### src/rtl/div_manager.sv
// Multi-cycle RV32M divide/remainder unit (DIV, DIVU, REM, REMU) with a one-entry
// pending-destination scoreboard and a valid/ready writeback port.
module div_manager #(
  parameter int DATA_W     = 32,
  parameter int REG_ADDR_W = 5
) (
  input  logic                     clk,
  input  logic                     rst,
  input  logic                     div_req_i,
  input  logic [1:0]               div_op_i,
  input  logic [DATA_W-1:0]        dividend_i,
  input  logic [DATA_W-1:0]        divisor_i,
  input  logic [REG_ADDR_W-1:0]    rd_addr_i,
  output logic                     div_busy_o,
  output logic [2**REG_ADDR_W-1:0] rd_addr_flags_o,
  output logic                     wb_valid_o,
  output logic [REG_ADDR_W-1:0]    wb_rd_addr_o,
  output logic [DATA_W-1:0]        wb_data_o,
  input  logic                     wb_ready_i
);

  localparam int NREG = 2**REG_ADDR_W;

  // state  | meaning
  // IDLE   | waiting for a request
  // CALC   | restoring division, one quotient bit per cycle
  // DONE   | result presented, waiting for writeback grant
  typedef enum logic [1:0] {S_IDLE, S_CALC, S_DONE} state_t;

  state_t                  state_q, state_d;
  logic [4:0]              cnt_q, cnt_d;
  logic [DATA_W-1:0]       rem_q, rem_d;
  logic [DATA_W-1:0]       quo_q, quo_d;
  logic [DATA_W-1:0]       dvs_q, dvs_d;
  logic [DATA_W-1:0]       res_q, res_d;
  logic                    is_rem_q, is_rem_d;
  logic                    negq_q, negq_d;
  logic                    negr_q, negr_d;
  logic [REG_ADDR_W-1:0]   rd_q, rd_d;
  logic [NREG-1:0]         flags_q, flags_d;

  logic                    signed_op, a_neg, b_neg, div_zero, ovf, accept;
  logic [DATA_W-1:0]       a_mag, b_mag;
  logic [NREG-1:0]         rd_onehot;
  logic [DATA_W:0]         rem_shift, diff;
  logic                    ge;
  logic [DATA_W-1:0]       rem_next, quo_next, q_fix, r_fix;

  assign signed_op = ~div_op_i[0];
  assign a_neg     = signed_op & dividend_i[DATA_W-1];
  assign b_neg     = signed_op & divisor_i[DATA_W-1];
  assign a_mag     = a_neg ? (~dividend_i + 1'b1) : dividend_i;
  assign b_mag     = b_neg ? (~divisor_i + 1'b1) : divisor_i;
  assign div_zero  = (divisor_i == '0);
  assign ovf       = signed_op && (dividend_i == {1'b1, {(DATA_W-1){1'b0}}})
                     && (divisor_i == '1);
  assign accept    = (state_q == S_IDLE) && div_req_i && (rd_addr_i != '0);
  assign rd_onehot = {{(NREG-1){1'b0}}, 1'b1} << rd_addr_i;

  // One restoring step: shift next dividend bit into the partial remainder.
  assign rem_shift = {rem_q, quo_q[DATA_W-1]};
  assign diff      = rem_shift - {1'b0, dvs_q};
  assign ge        = ~diff[DATA_W];
  assign rem_next  = ge ? diff[DATA_W-1:0] : rem_shift[DATA_W-1:0];
  assign quo_next  = {quo_q[DATA_W-2:0], ge};
  assign q_fix     = negq_q ? (~quo_next + 1'b1) : quo_next;
  assign r_fix     = negr_q ? (~rem_next + 1'b1) : rem_next;

  always_ff @(posedge clk or posedge rst) begin
    if (rst) begin
      state_q  <= S_IDLE;
      cnt_q    <= '0;
      rem_q    <= '0;
      quo_q    <= '0;
      dvs_q    <= '0;
      res_q    <= '0;
      is_rem_q <= 1'b0;
      negq_q   <= 1'b0;
      negr_q   <= 1'b0;
      rd_q     <= '0;
      flags_q  <= '0;
    end else begin
      state_q  <= state_d;
      cnt_q    <= cnt_d;
      rem_q    <= rem_d;
      quo_q    <= quo_d;
      dvs_q    <= dvs_d;
      res_q    <= res_d;
      is_rem_q <= is_rem_d;
      negq_q   <= negq_d;
      negr_q   <= negr_d;
      rd_q     <= rd_d;
      flags_q  <= flags_d;
    end
  end

  always_comb begin
    state_d  = state_q;
    cnt_d    = cnt_q;
    rem_d    = rem_q;
    quo_d    = quo_q;
    dvs_d    = dvs_q;
    res_d    = res_q;
    is_rem_d = is_rem_q;
    negq_d   = negq_q;
    negr_d   = negr_q;
    rd_d     = rd_q;
    flags_d  = flags_q;
    unique case (state_q)
      S_IDLE: begin
        if (accept) begin
          rd_d     = rd_addr_i;
          flags_d  = rd_onehot;
          is_rem_d = div_op_i[1];
          if (div_zero || ovf) begin
            // Architectural special results skip the iteration entirely.
            if (div_zero) res_d = div_op_i[1] ? dividend_i : '1;
            else          res_d = div_op_i[1] ? '0 : dividend_i;
            state_d = S_DONE;
          end else begin
            rem_d   = '0;
            quo_d   = a_mag;
            dvs_d   = b_mag;
            negq_d  = a_neg ^ b_neg;
            negr_d  = a_neg;
            cnt_d   = 5'd31;
            state_d = S_CALC;
          end
        end
      end
      S_CALC: begin
        rem_d = rem_next;
        quo_d = quo_next;
        if (cnt_q == 5'd0) begin
          res_d   = is_rem_q ? r_fix : q_fix;
          state_d = S_DONE;
        end else begin
          cnt_d = cnt_q - 5'd1;
        end
      end
      S_DONE: begin
        if (wb_ready_i) begin
          flags_d = '0;
          state_d = S_IDLE;
        end
      end
      default: state_d = S_IDLE;
    endcase
  end

  assign div_busy_o      = (state_q != S_IDLE);
  assign wb_valid_o      = (state_q == S_DONE);
  assign wb_rd_addr_o    = rd_q;
  assign wb_data_o       = res_q;
  // Cycle-0 bypass so ID stalls on the destination before the bit is registered.
  assign rd_addr_flags_o = flags_q | ((accept && !rst) ? rd_onehot : '0);

endmodule

### config.mk
export PLATFORM = asap7
export DESIGN_NAME = div_manager
export DESIGN_NICKNAME = d
export VERILOG_FILES = /design/src/rtl/div_manager.sv
export SDC_FILE = /design/constraint.sdc
export NUM_CORES = 1
export LEC_CHECK = 0
export BUFFER_PORTS_ARGS = -buffer_cell BUFx4_ASAP7_75t_R
export CAP_MARGIN = 20
export CORE_MARGIN = 2
export CORE_UTILIZATION = 30
export CORNER = BC
export CTS_CLUSTER_DIAMETER = 25
export DETAILED_ROUTE_END_ITERATION = 6
export PLACE_DENSITY = 0.55
export SETUP_SLACK_MARGIN = 50.0
export SYNTH_ARGS = -nofsm -noshare
export SYNTH_HDL_FRONTEND = slang
export SYNTH_SLANG_ARGS = --single-unit
export TNS_END_PERCENT = 30
### constraint.sdc
# times in ps, capacitances in fF
create_clock -name clk -period 499 [get_ports clk]
set_input_delay 74.85 -clock clk [delete_from_list [all_inputs] [get_ports clk]]
set_output_delay 74.85 -clock clk [all_outputs]
set_load 5 [all_outputs]
### asap7_excerpts/config.mk
# Some lines of asap7/config.mk
# A value set with ?= is a default, which the design's own settings replace.
export DONT_USE_CELLS          = *x1p*_ASAP7* *xp*_ASAP7*
export DONT_USE_CELLS          += SDF* ICG*
export IO_PLACER_H             ?= M4
export IO_PLACER_V             ?= M5
export MIN_ROUTING_LAYER       ?= M2
export MIN_CLK_ROUTING_LAYER   ?= M4
export MAX_ROUTING_LAYER       ?= M7
### asap7_excerpts/tech.lef
# Some lines of asap7/lef/asap7_tech_1x_201209.lef
LAYER M2
  TYPE ROUTING ;
  DIRECTION HORIZONTAL ;
  WIDTH 0.018 ;
  PITCH 0.045 0.036 ;
END M2
LAYER M3
  TYPE ROUTING ;
  DIRECTION VERTICAL ;
  PITCH 0.036 ;
  WIDTH 0.018 ;
END M3
LAYER M4
  TYPE ROUTING ;
  DIRECTION HORIZONTAL ;
  PITCH 0.048 ;
  WIDTH 0.024 ;
END M4
LAYER M5
  TYPE ROUTING ;
  DIRECTION VERTICAL ;
  PITCH 0.048 ;
  WIDTH 0.024 ;
END M5
LAYER M6
  TYPE ROUTING ;
  DIRECTION HORIZONTAL ;
  PITCH 0.064 ;
  WIDTH 0.032 ;
END M6
LAYER M7
  TYPE ROUTING ;
  DIRECTION VERTICAL ;
  PITCH 0.064 ;
  WIDTH 0.032 ;
  TYPE ROUTING ;
  DIRECTION VERTICAL ;
END M7
# Some lines of asap7/lef/asap7sc7p5t_28_R_1x_220121a.lef
SITE asap7sc7p5t
  CLASS CORE ;
  SIZE 0.054 BY 0.270 ;
END asap7sc7p5t
### asap7_excerpts/setRC.tcl
# Some lines of asap7/setRC.tcl
# kohm/um and fF/um, for estimates until the routed wires are extracted.
set_layer_rc -layer M2 -resistance 4.62311E-02 -capacitance 1.84542E-01
set_layer_rc -layer M3 -resistance 3.63251E-02 -capacitance 1.53955E-01
set_layer_rc -layer M4 -resistance 2.03083E-02 -capacitance 1.89434E-01
set_layer_rc -layer M5 -resistance 1.93005E-02 -capacitance 1.71593E-01
set_layer_rc -layer M6 -resistance 1.18619E-02 -capacitance 1.76146E-01
set_layer_rc -layer M7 -resistance 1.25311E-02 -capacitance 1.47030E-01
set_wire_rc -signal -resistance 3.23151E-02 -capacitance 1.73323E-01
set_wire_rc -clock -resistance 5.13971E-02 -capacitance 1.44549E-01
### asap7_excerpts/cells.lib
/* Excerpt of the cell library that the flow read, with its values unchanged. It holds, for a
   selection of cell families, the type with the most instances after synthesis of run 1. Some cells
   of the worst setup path after synthesis of run 1 are included. Delay tables are given for some
   arcs of that path, cut to the rows and columns near its slews and loads. Of an arc's conditions,
   only those that set its delay on the path are kept. Units and nominal conditions, the same in
   each file, are given once. Other cells, attributes and tables are omitted. */
/* asap7/lib/NLDM/asap7sc7p5t_AO_RVT_FF_nldm_211120.lib.gz */
library (asap7sc7p5t_AO_RVT_FF_nldm_211120) {
  delay_model : table_lookup;
  capacitive_load_unit (1,ff);
  leakage_power_unit : "1pW";
  time_unit : "1ps";
  voltage_unit : "1V";
  input_threshold_pct_fall : 50;
  input_threshold_pct_rise : 50;
  nom_temperature : 0;
  nom_voltage : 0.77;
  output_threshold_pct_fall : 50;
  output_threshold_pct_rise : 50;
  slew_lower_threshold_pct_fall : 10;
  slew_lower_threshold_pct_rise : 10;
  slew_upper_threshold_pct_fall : 90;
  slew_upper_threshold_pct_rise : 90;
  operating_conditions (PVT_0P77V_0C) {
    process : 1;
    temperature : 0;
    voltage : 0.77;
  }
  cell (AO21x1_ASAP7_75t_R) {
    area : 0.08748;
    leakage_power () {
      value : 82.0151;
    }
    pin (Y) {
      direction : output;
      function : "(A1 * A2) + (B)";
      max_capacitance : 46.08;
    }
    pin (A1) {
      direction : input;
      capacitance : 0.620008;
    }
    pin (A2) {
      direction : input;
      capacitance : 0.634173;
    }
    pin (B) {
      direction : input;
      capacitance : 0.634463;
    }
  }
}
/* asap7/lib/NLDM/asap7sc7p5t_INVBUF_RVT_FF_nldm_220122.lib.gz */
library (asap7sc7p5t_INVBUF_RVT_FF_nldm_211120) {
  lu_table_template (delay_template_7x7_x1) {
    variable_1 : input_net_transition;
    variable_2 : total_output_net_capacitance;
  }
  cell (BUFx4f_ASAP7_75t_R) {
    area : 0.11664;
    pin (Y) {
      direction : output;
      function : "A";
      max_capacitance : 184.32;
      timing () {
        related_pin : "A";
        timing_sense : positive_unate;
        timing_type : combinational;
        cell_fall (delay_template_7x7_x1) {
          index_1 ("5, 10");
          index_2 ("5.76, 11.52");
          values ( \
            "15.0062, 18.7808", \
            "16.6978, 20.4654" \
          );
        }
      }
    }
    pin (A) {
      direction : input;
      capacitance : 1.08995;
    }
  }
}
/* asap7/lib/NLDM/asap7sc7p5t_OA_RVT_FF_nldm_211120.lib.gz */
library (asap7sc7p5t_OA_RVT_FF_nldm_211120) {
  lu_table_template (delay_template_7x7_x1) {
    variable_1 : input_net_transition;
    variable_2 : total_output_net_capacitance;
  }
  cell (OA21x2_ASAP7_75t_R) {
    area : 0.10206;
    pin (Y) {
      direction : output;
      function : "(A1 * B) + (A2 * B)";
      max_capacitance : 92.16;
      timing () {
        related_pin : "B";
        timing_sense : positive_unate;
        timing_type : combinational;
        when : "(A1 * A2)";
        cell_fall (delay_template_7x7_x1) {
          index_1 ("10, 20");
          index_2 ("1.44, 2.88, 5.76");
          values ( \
            "14.1352, 16.1933, 19.8461", \
            "17.1927, 19.2881, 22.9558" \
          );
        }
      }
    }
    pin (A1) {
      direction : input;
      capacitance : 0.618357;
    }
    pin (A2) {
      direction : input;
      capacitance : 0.64849;
    }
    pin (B) {
      direction : input;
      capacitance : 0.636321;
    }
  }
}
/* asap7/lib/NLDM/asap7sc7p5t_SIMPLE_RVT_FF_nldm_211120.lib.gz */
library (asap7sc7p5t_SIMPLE_RVT_FF_nldm_250407) {
  lu_table_template (delay_template_7x7) {
    variable_1 : input_net_transition;
    variable_2 : total_output_net_capacitance;
  }
  cell (AND3x1_ASAP7_75t_R) {
    area : 0.08748;
    pin (Y) {
      direction : output;
      function : "(A * B * C)";
      max_capacitance : 46.08;
      timing () {
        related_pin : "C";
        timing_sense : positive_unate;
        timing_type : combinational;
        cell_fall (delay_template_7x7) {
          index_1 ("5, 10, 20");
          index_2 ("0.72, 1.44");
          values ( \
            "11.4215, 13.3751", \
            "13.1027, 15.0537", \
            "15.9746, 17.9579" \
          );
        }
      }
    }
    pin (A) {
      direction : input;
      capacitance : 0.653322;
    }
    pin (B) {
      direction : input;
      capacitance : 0.612447;
    }
    pin (C) {
      direction : input;
      capacitance : 0.645417;
    }
  }
  cell (OR3x1_ASAP7_75t_R) {
    area : 0.08748;
    pin (Y) {
      direction : output;
      function : "(A) + (B) + (C)";
      max_capacitance : 46.08;
      timing () {
        related_pin : "C";
        timing_sense : positive_unate;
        timing_type : combinational;
        cell_fall (delay_template_7x7) {
          index_1 ("10, 20");
          index_2 ("1.44, 2.88");
          values ( \
            "23.1986, 27.4568", \
            "24.8895, 29.1497" \
          );
        }
      }
    }
    pin (A) {
      direction : input;
      capacitance : 0.653695;
    }
    pin (B) {
      direction : input;
      capacitance : 0.613187;
    }
    pin (C) {
      direction : input;
      capacitance : 0.646268;
    }
  }
  cell (XNOR2x2_ASAP7_75t_R) {
    area : 0.16038;
    cell_leakage_power : 154.365;
    leakage_power () {
      value : 154.365;
    }
    pin (Y) {
      direction : output;
      function : "(A * B) + (!A * !B)";
      max_capacitance : 92.16;
    }
    pin (A) {
      direction : input;
      capacitance : 1.08224;
    }
    pin (B) {
      direction : input;
      capacitance : 1.01434;
    }
  }
}
/* asap7/lib/NLDM/asap7sc7p5t_SEQ_RVT_FF_nldm_220123.lib */
library (asap7sc7p5t_SEQ_RVT_FF_nldm_220123) {
  cell (DFFASRHQNx1_ASAP7_75t_R) {
    area : 0.37908;
    leakage_power () {
      value : 190.671;
    }
    pin (QN) {
      direction : output;
      function : "IQN";
      max_capacitance : 46.08;
    }
    pin (CLK) {
      direction : input;
      capacitance : 0.503152;
    }
    pin (D) {
      direction : input;
      capacitance : 0.623429;
    }
    pin (RESETN) {
      direction : input;
      capacitance : 0.802909;
    }
    pin (SETN) {
      direction : input;
      capacitance : 1.16446;
    }
    ff (IQN,IQNN) {
      clear : "!SETN";
      clocked_on : "CLK";
      next_state : "!D";
      preset : "!RESETN";
    }
  }
}
# Cells and area after synthesis of run 1, for the excerpt's cell types
[synth_cell_usage] lib_cell="DFFASRHQNx1" n=175 total_area_um2=66.339
[synth_cell_usage] lib_cell="XNOR2x2" n=129 total_area_um2=20.689
[synth_cell_usage] lib_cell="AO21x1" n=129 total_area_um2=11.285
[synth_cell_usage] lib_cell="OA21x2" n=114 total_area_um2=11.635
[synth_cell_usage] lib_cell="AND3x1" n=98 total_area_um2=8.573
[synth_cell_usage] lib_cell="OR3x1" n=75 total_area_um2=6.561
[synth_cell_usage] lib_cell="BUFx4f" n=5 total_area_um2=0.583
[synth_cell_usage] lib_cell="other types (39)" n=955 total_area_um2=100.456
[synth_cell_usage] lib_cell="total" n=1680 total_area_um2=226.121

# Worst setup path after synthesis of run 1, arc by arc
# OpenSTA, ideal clock, no wires.
[synth_launch] path_type="in2reg" input_arrival_ps=74.8
[synth_arcs] lib_cell="OR5x1" arc="E->Y" edges="fall->fall" input_transition_ps=0.0 output_load_fF=2.49 cell_delay_ps=37.6
[synth_arcs] lib_cell="OR5x1" arc="E->Y" edges="fall->fall" input_transition_ps=20.6 output_load_fF=2.18 cell_delay_ps=39.7
[synth_arcs] lib_cell="OR5x1" arc="E->Y" edges="fall->fall" input_transition_ps=19.1 output_load_fF=2.97 cell_delay_ps=42.3
[synth_arcs] lib_cell="OR4x1" arc="D->Y" edges="fall->fall" input_transition_ps=23.1 output_load_fF=1.85 cell_delay_ps=32.4
[synth_arcs] lib_cell="OR3x1" arc="C->Y" edges="fall->fall" input_transition_ps=15.7 output_load_fF=2.88 cell_delay_ps=28.4
[synth_arcs] lib_cell="OR3x2" arc="B->Y" edges="fall->fall" input_transition_ps=18.9 output_load_fF=4.00 cell_delay_ps=31.7
[synth_arcs] lib_cell="OR2x2" arc="A->Y" edges="fall->fall" input_transition_ps=16.7 output_load_fF=1.33 cell_delay_ps=19.1
[synth_arcs] lib_cell="BUFx6f" arc="A->Y" edges="fall->fall" input_transition_ps=7.8 output_load_fF=10.32 cell_delay_ps=16.4
[synth_arcs] lib_cell="OA21x2" arc="B->Y" edges="fall->fall" input_transition_ps=12.2 output_load_fF=1.33 cell_delay_ps=14.6
[synth_arcs] lib_cell="BUFx6f" arc="A->Y" edges="fall->fall" input_transition_ps=7.9 output_load_fF=6.01 cell_delay_ps=14.4
[synth_arcs] lib_cell="AND3x1" arc="C->Y" edges="fall->fall" input_transition_ps=8.5 output_load_fF=1.14 cell_delay_ps=13.7
[synth_arcs] lib_cell="OR2x2" arc="B->Y" edges="fall->fall" input_transition_ps=8.3 output_load_fF=1.09 cell_delay_ps=16.6
[synth_arcs] lib_cell="BUFx4f" arc="A->Y" edges="fall->fall" input_transition_ps=7.1 output_load_fF=6.95 cell_delay_ps=16.5
[synth_arcs] lib_cell="BUFx3" arc="A->Y" edges="fall->fall" input_transition_ps=11.9 output_load_fF=11.27 cell_delay_ps=23.3
[synth_arcs] lib_cell="OAI22x1" arc="B1->Y" edges="fall->rise" input_transition_ps=21.6 output_load_fF=0.63 cell_delay_ps=12.2
[synth_arcs] lib_cell="AO21x1" arc="B->Y" edges="rise->rise" input_transition_ps=20.0 output_load_fF=0.62 cell_delay_ps=13.7
[synth_path_end] arrival_time_ps=447.6 required_time_ps=484.3 slack_ps=36.7

==> flow_summary.ini, run 1 <==
[clocking]
ctsHtreeMaxLevel = 4
cts_hold_buf = 0
insertion_delay_ps = 65
clkTransAtPathRegs_ps = 12
numCtsBuffers = 17
cts.sinks = 175
clk_path_buf_depth = 2
cts-root-buf = BUFx8
cts_tree = built

[finish]
area_delta_synth_final_pct = 18.4
post-route-cell-area_um2 = 268
final_cell_mix = DFFASRHQNx1 (175), TIEHIx1 (175), BUFx4 (145)
fin_util_pct = 35.9
layout-drive-gt1-share_pct = 41.8
fin_nets = 2086
antenna_cells = 0
fin_cells = 2276

[grt]
grtUsageTotal_pct = 7.76
grt_pass1_wl_um = 9670
gr-total-overflow = 0
grt_max_degree = 95
grt_pass1_vias = 15900

[sta]
maxSlewViolCount = 0
fin_tns_setup_ps = 0
skew_ps = 6.93
finalCritPeriodShare_pct = 92.5
rsz0062_at_grt = true
report.final.setup_viol = 0
hold_violations = 0
min_period_ps = 461
worst_slew_pin_slew_ps = 235
clock.fmax_ghz = 2.17
relSlewSlack_pct = 26.6

[yosys]
syn_area_per_cell_um2 = 0.135
ys_warn_count = 1
synth_cell_types = 46
synthArstFlopShare_pct = 100
post-synth-top-area-fraction_pct = 29.3
synth_top_cell_by_area = DFFASRHQNx1
yosysSeqAreaShare_pct = 29.3
syn_area_um2 = 226
syn_inst = 1680
ys.flop_type = DFFASRHQNx1
synthTopCellsByArea = DFFASRHQNx1 (29%), XNOR2x2 (9.1%), OAI22x1 (5.5%)
ys_ff_latch = 175

[route]
m3WireLength_um = 3040
drt_wl_total_um = 6540
wl_m4_um = 678
drt-pass1-iter-count = 4
wl_per_cell_um = 2.87
vias = 18200
via_per_inst = 7.98
drtIter0Drc = 402
wl_m2_um = 2630
drtAntennaViolNets = 0
drc = 0

[worst_setup_path]
ff2ff_setup_slack_ps = 38
crit_fanout = 6
crit_path_end_kind = flop
timing_worst_setup_path_type = flop to flop
critPathRequiredTime_ps = 545
r2r_cells = 19
critPathMaxStageDelay_ps = 45
r2r-start = dvs_q[0]$_DFFE_PP0P_
r2r_end = wb_data_o[21]$_DFFE_PP0P_
slowest_stage = DFFASRHQNx1
start_kind = flop
cp.arrival_ps = 508
crit_chain = INVx2, AND2x4, FAx1, MAJx2, MAJx2, AO221x1, AO221x2, AOI211x1, BUFx3, XNOR2x2, BUFx12f, BUFx12f, NAND2x2, OA21x2, AND5x2, AO31x2, XNOR2x2, AOI21x1, AO221x1

[min_path]
hold_end = negq_q$_DFFE_PP0P_
holdPathStages = 3
worstHoldStart = div_op_i[0]
hold_class = input port to flop

[floorplan]
dieArea_um2 = 989
ios = 146
core_um2 = 747
die_w_um = 31.5
die_h_um = 31.5
placementRows = 101
start_util_pct = 30.3

[placement]
place_area_um2 = 253
dp.final_hpwl_um = 5040
dpl.cell_count = 2196
place_congestion = 0.573
port_buffers = 145

[job]
max_cap_violations = 0

[pwr]
p_leak_uw = 0.167
combPwrFrac_pct = 70.5
ir_drop_mv = 8.10
pwr_density_cell_mw_per_mm2 = 21300
p_sw_uw = 2550
pwr-share-seq_pct = 19.0
internal-power_uw = 3160
clock_power_share_pct = 10.6
switching_share_pct = 44.6
report.power.total_uw = 5710

[status]
status = complete, no violations
-- power groups by stage --
stage	registers, uW	clock network [uW]	logic, uW
CTS	1080	612	3980
global route	1100	630	4170
floorplan	982	0	3300
global placement	1080	0	3750
detailed placement	1080	0	3760
finish	1080	604	4020
-- Yosys cell counts (4+ instances only) --
| cell | number |
|---|---|
| OA31x2 | 4 |
| AND2x2 | 89 |
| AOI22x1 | 4 |
| AO221x1 | 16 |
| OAI21x1 | 59 |
| OA21x2 | 114 |
| AND3x1 | 98 |
| MAJx2 | 45 |
| XOR2x2 | 41 |
| NAND2x1 | 95 |
| BUFx4f | 5 |
| AND4x1 | 35 |
| NAND3x1 | 4 |
| AO21x1 | 129 |
| DFFASRHQNx1 | 175 |
| OR5x1 | 13 |
| OR4x1 | 24 |
| AO22x1 | 8 |
| AOI211x1 | 12 |
| BUFx6f | 6 |
| OAI22x1 | 85 |
| INVx1 | 117 |
| AO31x2 | 9 |
| OA211x2 | 53 |
| AOI21x1 | 22 |
| BUFx3 | 10 |
| NOR3x1 | 4 |
| OR2x2 | 36 |
| OA222x2 | 8 |
| OR3x1 | 75 |
| XNOR2x2 | 129 |
| NOR2x1 | 25 |
| AND5x1 | 14 |
| BUFx2 | 92 |
-- worst max-delay path, delay by kind of cell, from the launching register on --
family,cells,cell delay (ps)
AOI/OAI and AO/OA,7,145
xor gates and xnor gates,2,60
adders and majority gates,3,62
buffers and inverters,4,59
DFF,1,45
and+or+nand+nor,3,61
-- registers in the layout (all words and copies together), names as in the netlist --
name and flops:
cnt_q 5, dvs_q 32, flags_q 32, is_rem_q 1, negq_q 1, negr_q 1, quo_q 32, rem_q 32
state_q 2, wb_data_o 32, wb_rd_addr_o 5
-- repair_timing --
| action | 4_1_cts | 5_1_grt |
|---|---|---|
| hold endpoints to repair | 0 | 0 |
| gates cloned | 3 | 0 |
| pin swaps | 38 | 13 |
| resized for setup | 24 | 4 |
| endpoints found under the setup margin | 29 | 28 |
| setup buffers | 39 | 5 |
-- layer usage --
layer	vias up	track usage, %
M7	-	0
M6	0	0
M5	2	1.92
M3	1085	14.6
M1	6511	-
M2	10400	18.7
M4	113	2.76
-- logic make-up (layout without fill, tap and decap cells) --
group	Yosys count	in the layout	synth area share [%]
adders and majority gates	46	46	2.70
xor gates and xnor gates	175	176	12.4
other	1	175	0.0193
AOI/OAI and AO/OA	535	535	28.1
DFF	175	175	29.3
buffers and inverters	233	400	6.34
and+or+nand+nor	515	516	21.1
-- worst max-delay path by stage --
| stage | from | end | slack, ps | depth (start not counted) |
|---|---|---|---|---|
| floorplan | dvs_q[0]$_DFFE_PP0P_ | wb_data_o[20]$_DFFE_PP0P_ | 46 | 17 |
| global placement | dividend_i[3] | wb_data_o[27]$_DFFE_PP0P_ | 12 | 15 |
| detailed placement | dividend_i[4] | wb_data_o[26]$_DFFE_PP0P_ | 9 | 15 |
| CTS | dvs_q[0]$_DFFE_PP0P_ | wb_data_o[23]$_DFFE_PP0P_ | 35 | 18 |
| global route | dvs_q[0]$_DFFE_PP0P_ | wb_data_o[21]$_DFFE_PP0P_ | 27 | 19 |
| finish | dvs_q[0]$_DFFE_PP0P_ | wb_data_o[21]$_DFFE_PP0P_ | 38 | 19 |
-- per-stage QoR --
step | hold slack (ps) | setup WS (ps)
after global routing | 27.5 | 27.5
after detailed placement | 38.0 | 8.97
after floorplan | 36.5 | 46.5
after CTS | 25.7 | 34.6
after global placement | 37.4 | 12.0
final | 30.7 | 37.6
-- layout make-up --
class	count	area (um2)
fill	3587	479
multi-input combinational	1273	147
sequential	175	66.3
timing repair buffer	248	25.6
tie	175	7.65
tap	253	7.38
clock buffer	18	5.48
inverter	120	5.35
clock inverter	14	2.71
(Power assumes the default switching activity.)
==> run 2, diff against run 1 <==
SETUP_SLACK_MARGIN = 40.0   (was 50.0)
==> run 2 against run 1 <==
Sequential power hardly changed. Critical path depth shrank 3. Final area decreased by 0.27%. Utilization decreased by 0.096 points. Total power increased by 1.1%. Critical path type unchanged. Largest cell class unchanged. Largest power group unchanged.
==> flow_summary.ini, run 2 (synthesized netlist as in run 1, its figures left out) <==
[status]
status = complete, no violations

[grt]
use_m2_pct = 18.3
grt_pass1_wl_um = 9500
grtUsageTotal_pct = 7.65
grtUsagem4_pct = 3.09
use_m3_pct = 14.5
grt_max_degree = 95
grt_pass1_vias = 15700
gr-total-overflow = 0
top_usage_layer = M2

[sta]
report.final.setup_viol = 0
rsz0062_at_grt = true
hold_violations = 0
clock.fmax_ghz = 2.15
fin_tns_setup_ps = 0
relSlewSlack_pct = 28.2
skew_ps = 6.49
min_period_ps = 465
maxSlewViolCount = 0
finalCritPeriodShare_pct = 93.1
worst_slew_pin_slew_ps = 230
hold_ws_ps = 32.2

[finish]
fin_nets = 2085
area_delta_synth_final_pct = 18.1
layout-drive-gt1-share_pct = 41.2
final_cell_mix = DFFASRHQNx1 (175), TIEHIx1 (175), BUFx4 (145)
antenna_cells = 0
post-route-cell-area_um2 = 267

[worst_setup_path]
r2r_cells = 16
crit_path_end_kind = flop
r2r-start = rem_q[21]$_DFFE_PP0P_
start_kind = flop
cp.arrival_ps = 512
timing_worst_setup_path_type = flop to flop
crit_fanout = 7
ff2ff_setup_slack_ps = 34
critPathRequiredTime_ps = 547
r2r_end = wb_data_o[14]$_DFFE_PP0P_

[clocking]
numCtsBuffers = 17
clkTransAtPathRegs_ps = 12
cts_tree = built
cts-root-buf = BUFx8
ctsHtreeMaxLevel = 4
insertion_delay_ps = 65
cts.sinks = 175
cts_hold_buf = 0
clk_path_buf_depth = 2

[floorplan]
start_util_pct = 30.3
die_w_um = 31.5
dieArea_um2 = 989
die_h_um = 31.5
core_um2 = 747
ios = 146
placementRows = 101

[route]
via_per_inst = 7.85
wl_per_cell_um = 2.84
drt_wl_total_um = 6470
drt-pass1-iter-count = 4
vias = 17800
drc = 0
drtIter0Drc = 360
drtAntennaViolNets = 0

[placement]
place_area_um2 = 254
place_congestion = 0.562
dp.final_hpwl_um = 5090
port_buffers = 145

[min_path]
hold_class = input port to async pin

[pwr]
p_leak_uw = 0.165
ir_drop_mv = 8.79
pwr_density_cell_mw_per_mm2 = 21600
report.power.total_uw = 5780

[job]
max_cap_violations = 0
run 2: metal layers:
layer	routed length [um]	up-vias	share of wire, %
M7	0	-	0
M6	0	0	0
M5	123	0	1.9
M4	660	88	10
M3	3030	996	47
M2	2650	10300	41
M1	-	6503	-
run 2: worst max-delay path, stage by stage, from the launching register on:
cell	delay, ps
DFFASRHQNx1	56
INVx2	15
OA211x2	29
AO21x1	23
OR4x1	28
OA211x2	32
AOI211x1	30
XNOR2x2	35
BUFx3	16
AO211x2	24
AND5x2	32
AND5x2	31
BUFx6f	17
AO21x1	16
XOR2x1	18
AO211x2	23
AO31x2	16
run 2: worst max-delay path by stage:
stage / start / cells past startpoint / to
floorplan: dvs_q[0]$_DFFE_PP0P_ / 17 / wb_data_o[23]$_DFFE_PP0P_
global placement: dividend_i[3] / 15 / wb_data_o[27]$_DFFE_PP0P_
detailed placement: dividend_i[3] / 15 / wb_data_o[26]$_DFFE_PP0P_
CTS: dvs_q[0]$_DFFE_PP0P_ / 17 / wb_data_o[31]$_DFFE_PP0P_
global route: dvs_q[0]$_DFFE_PP0P_ / 18 / wb_data_o[31]$_DFFE_PP0P_
finish: rem_q[21]$_DFFE_PP0P_ / 16 / wb_data_o[14]$_DFFE_PP0P_
run 2: cell type report:
cell class / count / area [um2]
fill: 3612 / 479
clock inverter: 14 / 3.48
clock buffer: 18 / 5.54
timing repair buffer: 249 / 25.3
tie: 175 / 7.65
tap: 253 / 7.38
sequential: 175 / 66.3
multi-input combinational: 1271 / 146
inverter: 120 / 5.32
run 2: through the flow:
stage | worst slack, ps | utilization [%] | std cells
floorplan | 37.8 | - | 1854
global placement | 7.08 | 34.0 | 2209
detailed placement | 5.65 | 34.1 | 2210
CTS | 34.4 | 35.6 | 2262
global route | 24.3 | 35.8 | 2275
finish | 34.5 | 35.8 | 2275
run 2: timing repair:
action	CTS	global route
pin swaps	9	14
resized for setup	6	8
endpoints found under the setup margin	23	23
gates cloned	1	1
setup buffers	19	12
run 2: power breakdown:
part	total, uW	switching, uW	internal (uW)	leakage, uW
logic	4070	1960	2110	0.139
clock network	624	277	346	0.00695
registers	1080	309	768	0.0195
==> run 3, diff against run 2 <==
CORE_UTILIZATION = 45   (was 30)
PLACE_DENSITY = 0.72   (was 0.55)
==> run 3 against run 2 <==
Flip-flop and latch count stayed put. Utilization is 18 points higher. Worst hold slack worse by 6.2 ps. Register-to-register slack better by 12 ps. Sequential share of layout area is 0.28 points higher. Via count is 1.5% higher. Highest routed layer unchanged. Largest power group unchanged. Critical endpoint is now wb_data_o[17]$_DFFE_PP0P_. Largest cell class unchanged. Sequential power hardly changed. Combinational power is 2% lower.
==> flow_summary.ini, run 3 (synthesized netlist as in run 1, its figures left out) <==
[route]
drc = 0
drtAntennaViolNets = 0
vias = 18100
drtIter0Drc = 496
drt_wl_total_um = 5960
wl_per_cell_um = 2.73
via_per_inst = 8.28
drt-pass1-iter-count = 6

[status]
status = complete, no violations

[worst_setup_path]
crit_fanout = 6
cp.arrival_ps = 500
crit_chain = FAx1, MAJx2, MAJx2, AO221x1, AO221x1, BUFx3, AND4x2, BUFx3, OAI21x1, OR4x1, AND5x2, BUFx3, AO21x1, OA21x2, XOR2x2, OA211x2, OA22x2
crit_top_cell = BUFx3
slowest_stage = DFFASRHQNx1
timing_worst_setup_path_type = flop to flop
start_kind = flop
critPathBufInv = 3
critPathMaxStageDelay_ps = 59
cp_top_family = compound AO/OA/AOI/OAI gates
crit_path_end_kind = flop
critPathRequiredTime_ps = 547

[sta]
worst_slew_pin_slew_ps = 227
relSlewSlack_pct = 29.0
report.final.setup_viol = 0
clock.fmax_ghz = 2.21
min_period_ps = 452
fin_tns_setup_ps = 0
skew_ps = 8.86
hold_violations = 0
rsz0062_at_grt = true
maxSlewViolCount = 0
finalCritPeriodShare_pct = 90.7

[grt]
gr-total-overflow = 0
grt_max_degree = 95
grt_pass1_wl_um = 8930
grt_pass1_vias = 15700
grtUsageTotal_pct = 10.0

[finish]
antenna_cells = 0
area_delta_synth_final_pct = 16.8
multi_input_area_um2 = 147
regArea_um2 = 66.3
final_cell_mix = DFFASRHQNx1 (175), TIEHIx1 (175), BUFx4 (146)
fin_nets = 2085
layout-drive-gt1-share_pct = 41.2
fillCellCount = 2509

[clocking]
cts-root-buf = BUFx8
ctsHtreeMaxLevel = 4
cts_tree = built
numCtsBuffers = 17
cts.sinks = 175
clkTransAtPathRegs_ps = 12
insertion_delay_ps = 66
clk_path_buf_depth = 2

[placement]
place_congestion = 0.604
dp.final_hpwl_um = 4590
port_buffers = 145

[pwr]
p_leak_uw = 0.166
ir_drop_mv = 7.30
pwr-share-seq_pct = 19.0
report.power.total_uw = 5700
switching_share_pct = 44.1
combPwrFrac_pct = 70.0
pwr_density_cell_mw_per_mm2 = 21600
clock_power_share_pct = 11.0
internal-power_uw = 3180
p_sw_uw = 2510

[min_path]
hold_class = input port to async pin

[floorplan]
dieArea_um2 = 698
placementRows = 82
die_h_um = 26.4
start_util_pct = 45.7
core_um2 = 495
die_w_um = 26.4
ios = 146

[job]
max_cap_violations = 0
[run 3: changes by cell type in the layout (fill, tap and decap cells not counted), moves of 2 or more]
cell          previous run  this run
BUFx12                   1         3
BUFx3                   82        78
BUFx4f                   2         0
CKINVDCx5p33             4         2
CKINVDCx6p67             4         1
INVx3                    1         3
[run 3: routing by layer]
| metal | global-route usage, % | routed length [um] | up-vias |
|---|---|---|---|
| M1 | - | - | 6511 |
| M2 | 22.8 | 2110 | 10100 |
| M3 | 19.5 | 2860 | 1364 |
| M4 | 4.46 | 819 | 130 |
| M5 | 2.42 | 176 | 0 |
| M6 | 0 | 0 | 0 |
| M7 | 0 | 0 | - |
[run 3: what timing repair did]
action | in CTS | in global routing
hold buffers | 0 | 0
pin swaps | 12 | 22
endpoints found under the setup margin | 22 | 20
resized for setup | 10 | 6
gates cloned | 3 | 1
setup buffers | 21 | 18
endpoints found under the hold margin | 0 | 0
[run 3: path summary, 6_finish.rpt]
path	startpoint	to	slack [ps]	cells past startpoint
worst max-delay path	rem_q[0]$_DFFE_PP0P_	wb_data_o[17]$_DFFE_PP0P_	47	17
worst min-delay path	rst	flags_q[2]$_DFFE_PP0P_	26	2
worst max register to register	rem_q[0]$_DFFE_PP0P_	wb_data_o[17]$_DFFE_PP0P_	47	17
worst min register to register	cnt_q[4]$_DFFE_PP0P_	cnt_q[4]$_DFFE_PP0P_	38	1
max in group asynchronous	rst	rem_q[26]$_DFFE_PP0P_	367	4
min in group clk	rd_addr_i[2]	wb_rd_addr_o[2]$_DFFE_PP0P_	32	2
[run 3: power groups by stage]
stage / clock network [uW] / registers, uW / logic [uW]
floorplan: 0 / 982 / 3270
global route: 648 / 1100 / 4110
finish: 626 / 1080 / 3990
detailed placement: 0 / 1090 / 3740
global placement: 0 / 1090 / 3710
CTS: 629 / 1080 / 3890
[run 3: per-stage QoR]
stage          std cells  cell area [um2]  hold slack [ps]  setup slack, ps  util, %
6_report            2186              264             26.0             46.6     53.4
5_1_grt             2186              264             24.1             36.5     53.4
4_1_cts             2167              262             23.4             40.7     52.9
3_5_place_dp        2111              251             38.5            0.946     50.7
3_3_place_gp        2110              251             38.2             6.65     50.6
2_1_floorplan       1854              234             36.5             37.8        -
[run 3: final cells by class]
| type | instances | area share [%] |
|---|---|---|
| Inverter | 120 | 2.02 |
| Sequential cell | 175 | 25.1 |
| Tap cell | 164 | 1.81 |
| Clock inverter | 11 | 0.646 |
| Tie cell | 175 | 2.90 |
| Clock buffer | 21 | 2.34 |
| Multi-Input combinational cell | 1274 | 55.6 |
| Timing Repair Buffer | 246 | 9.55 |
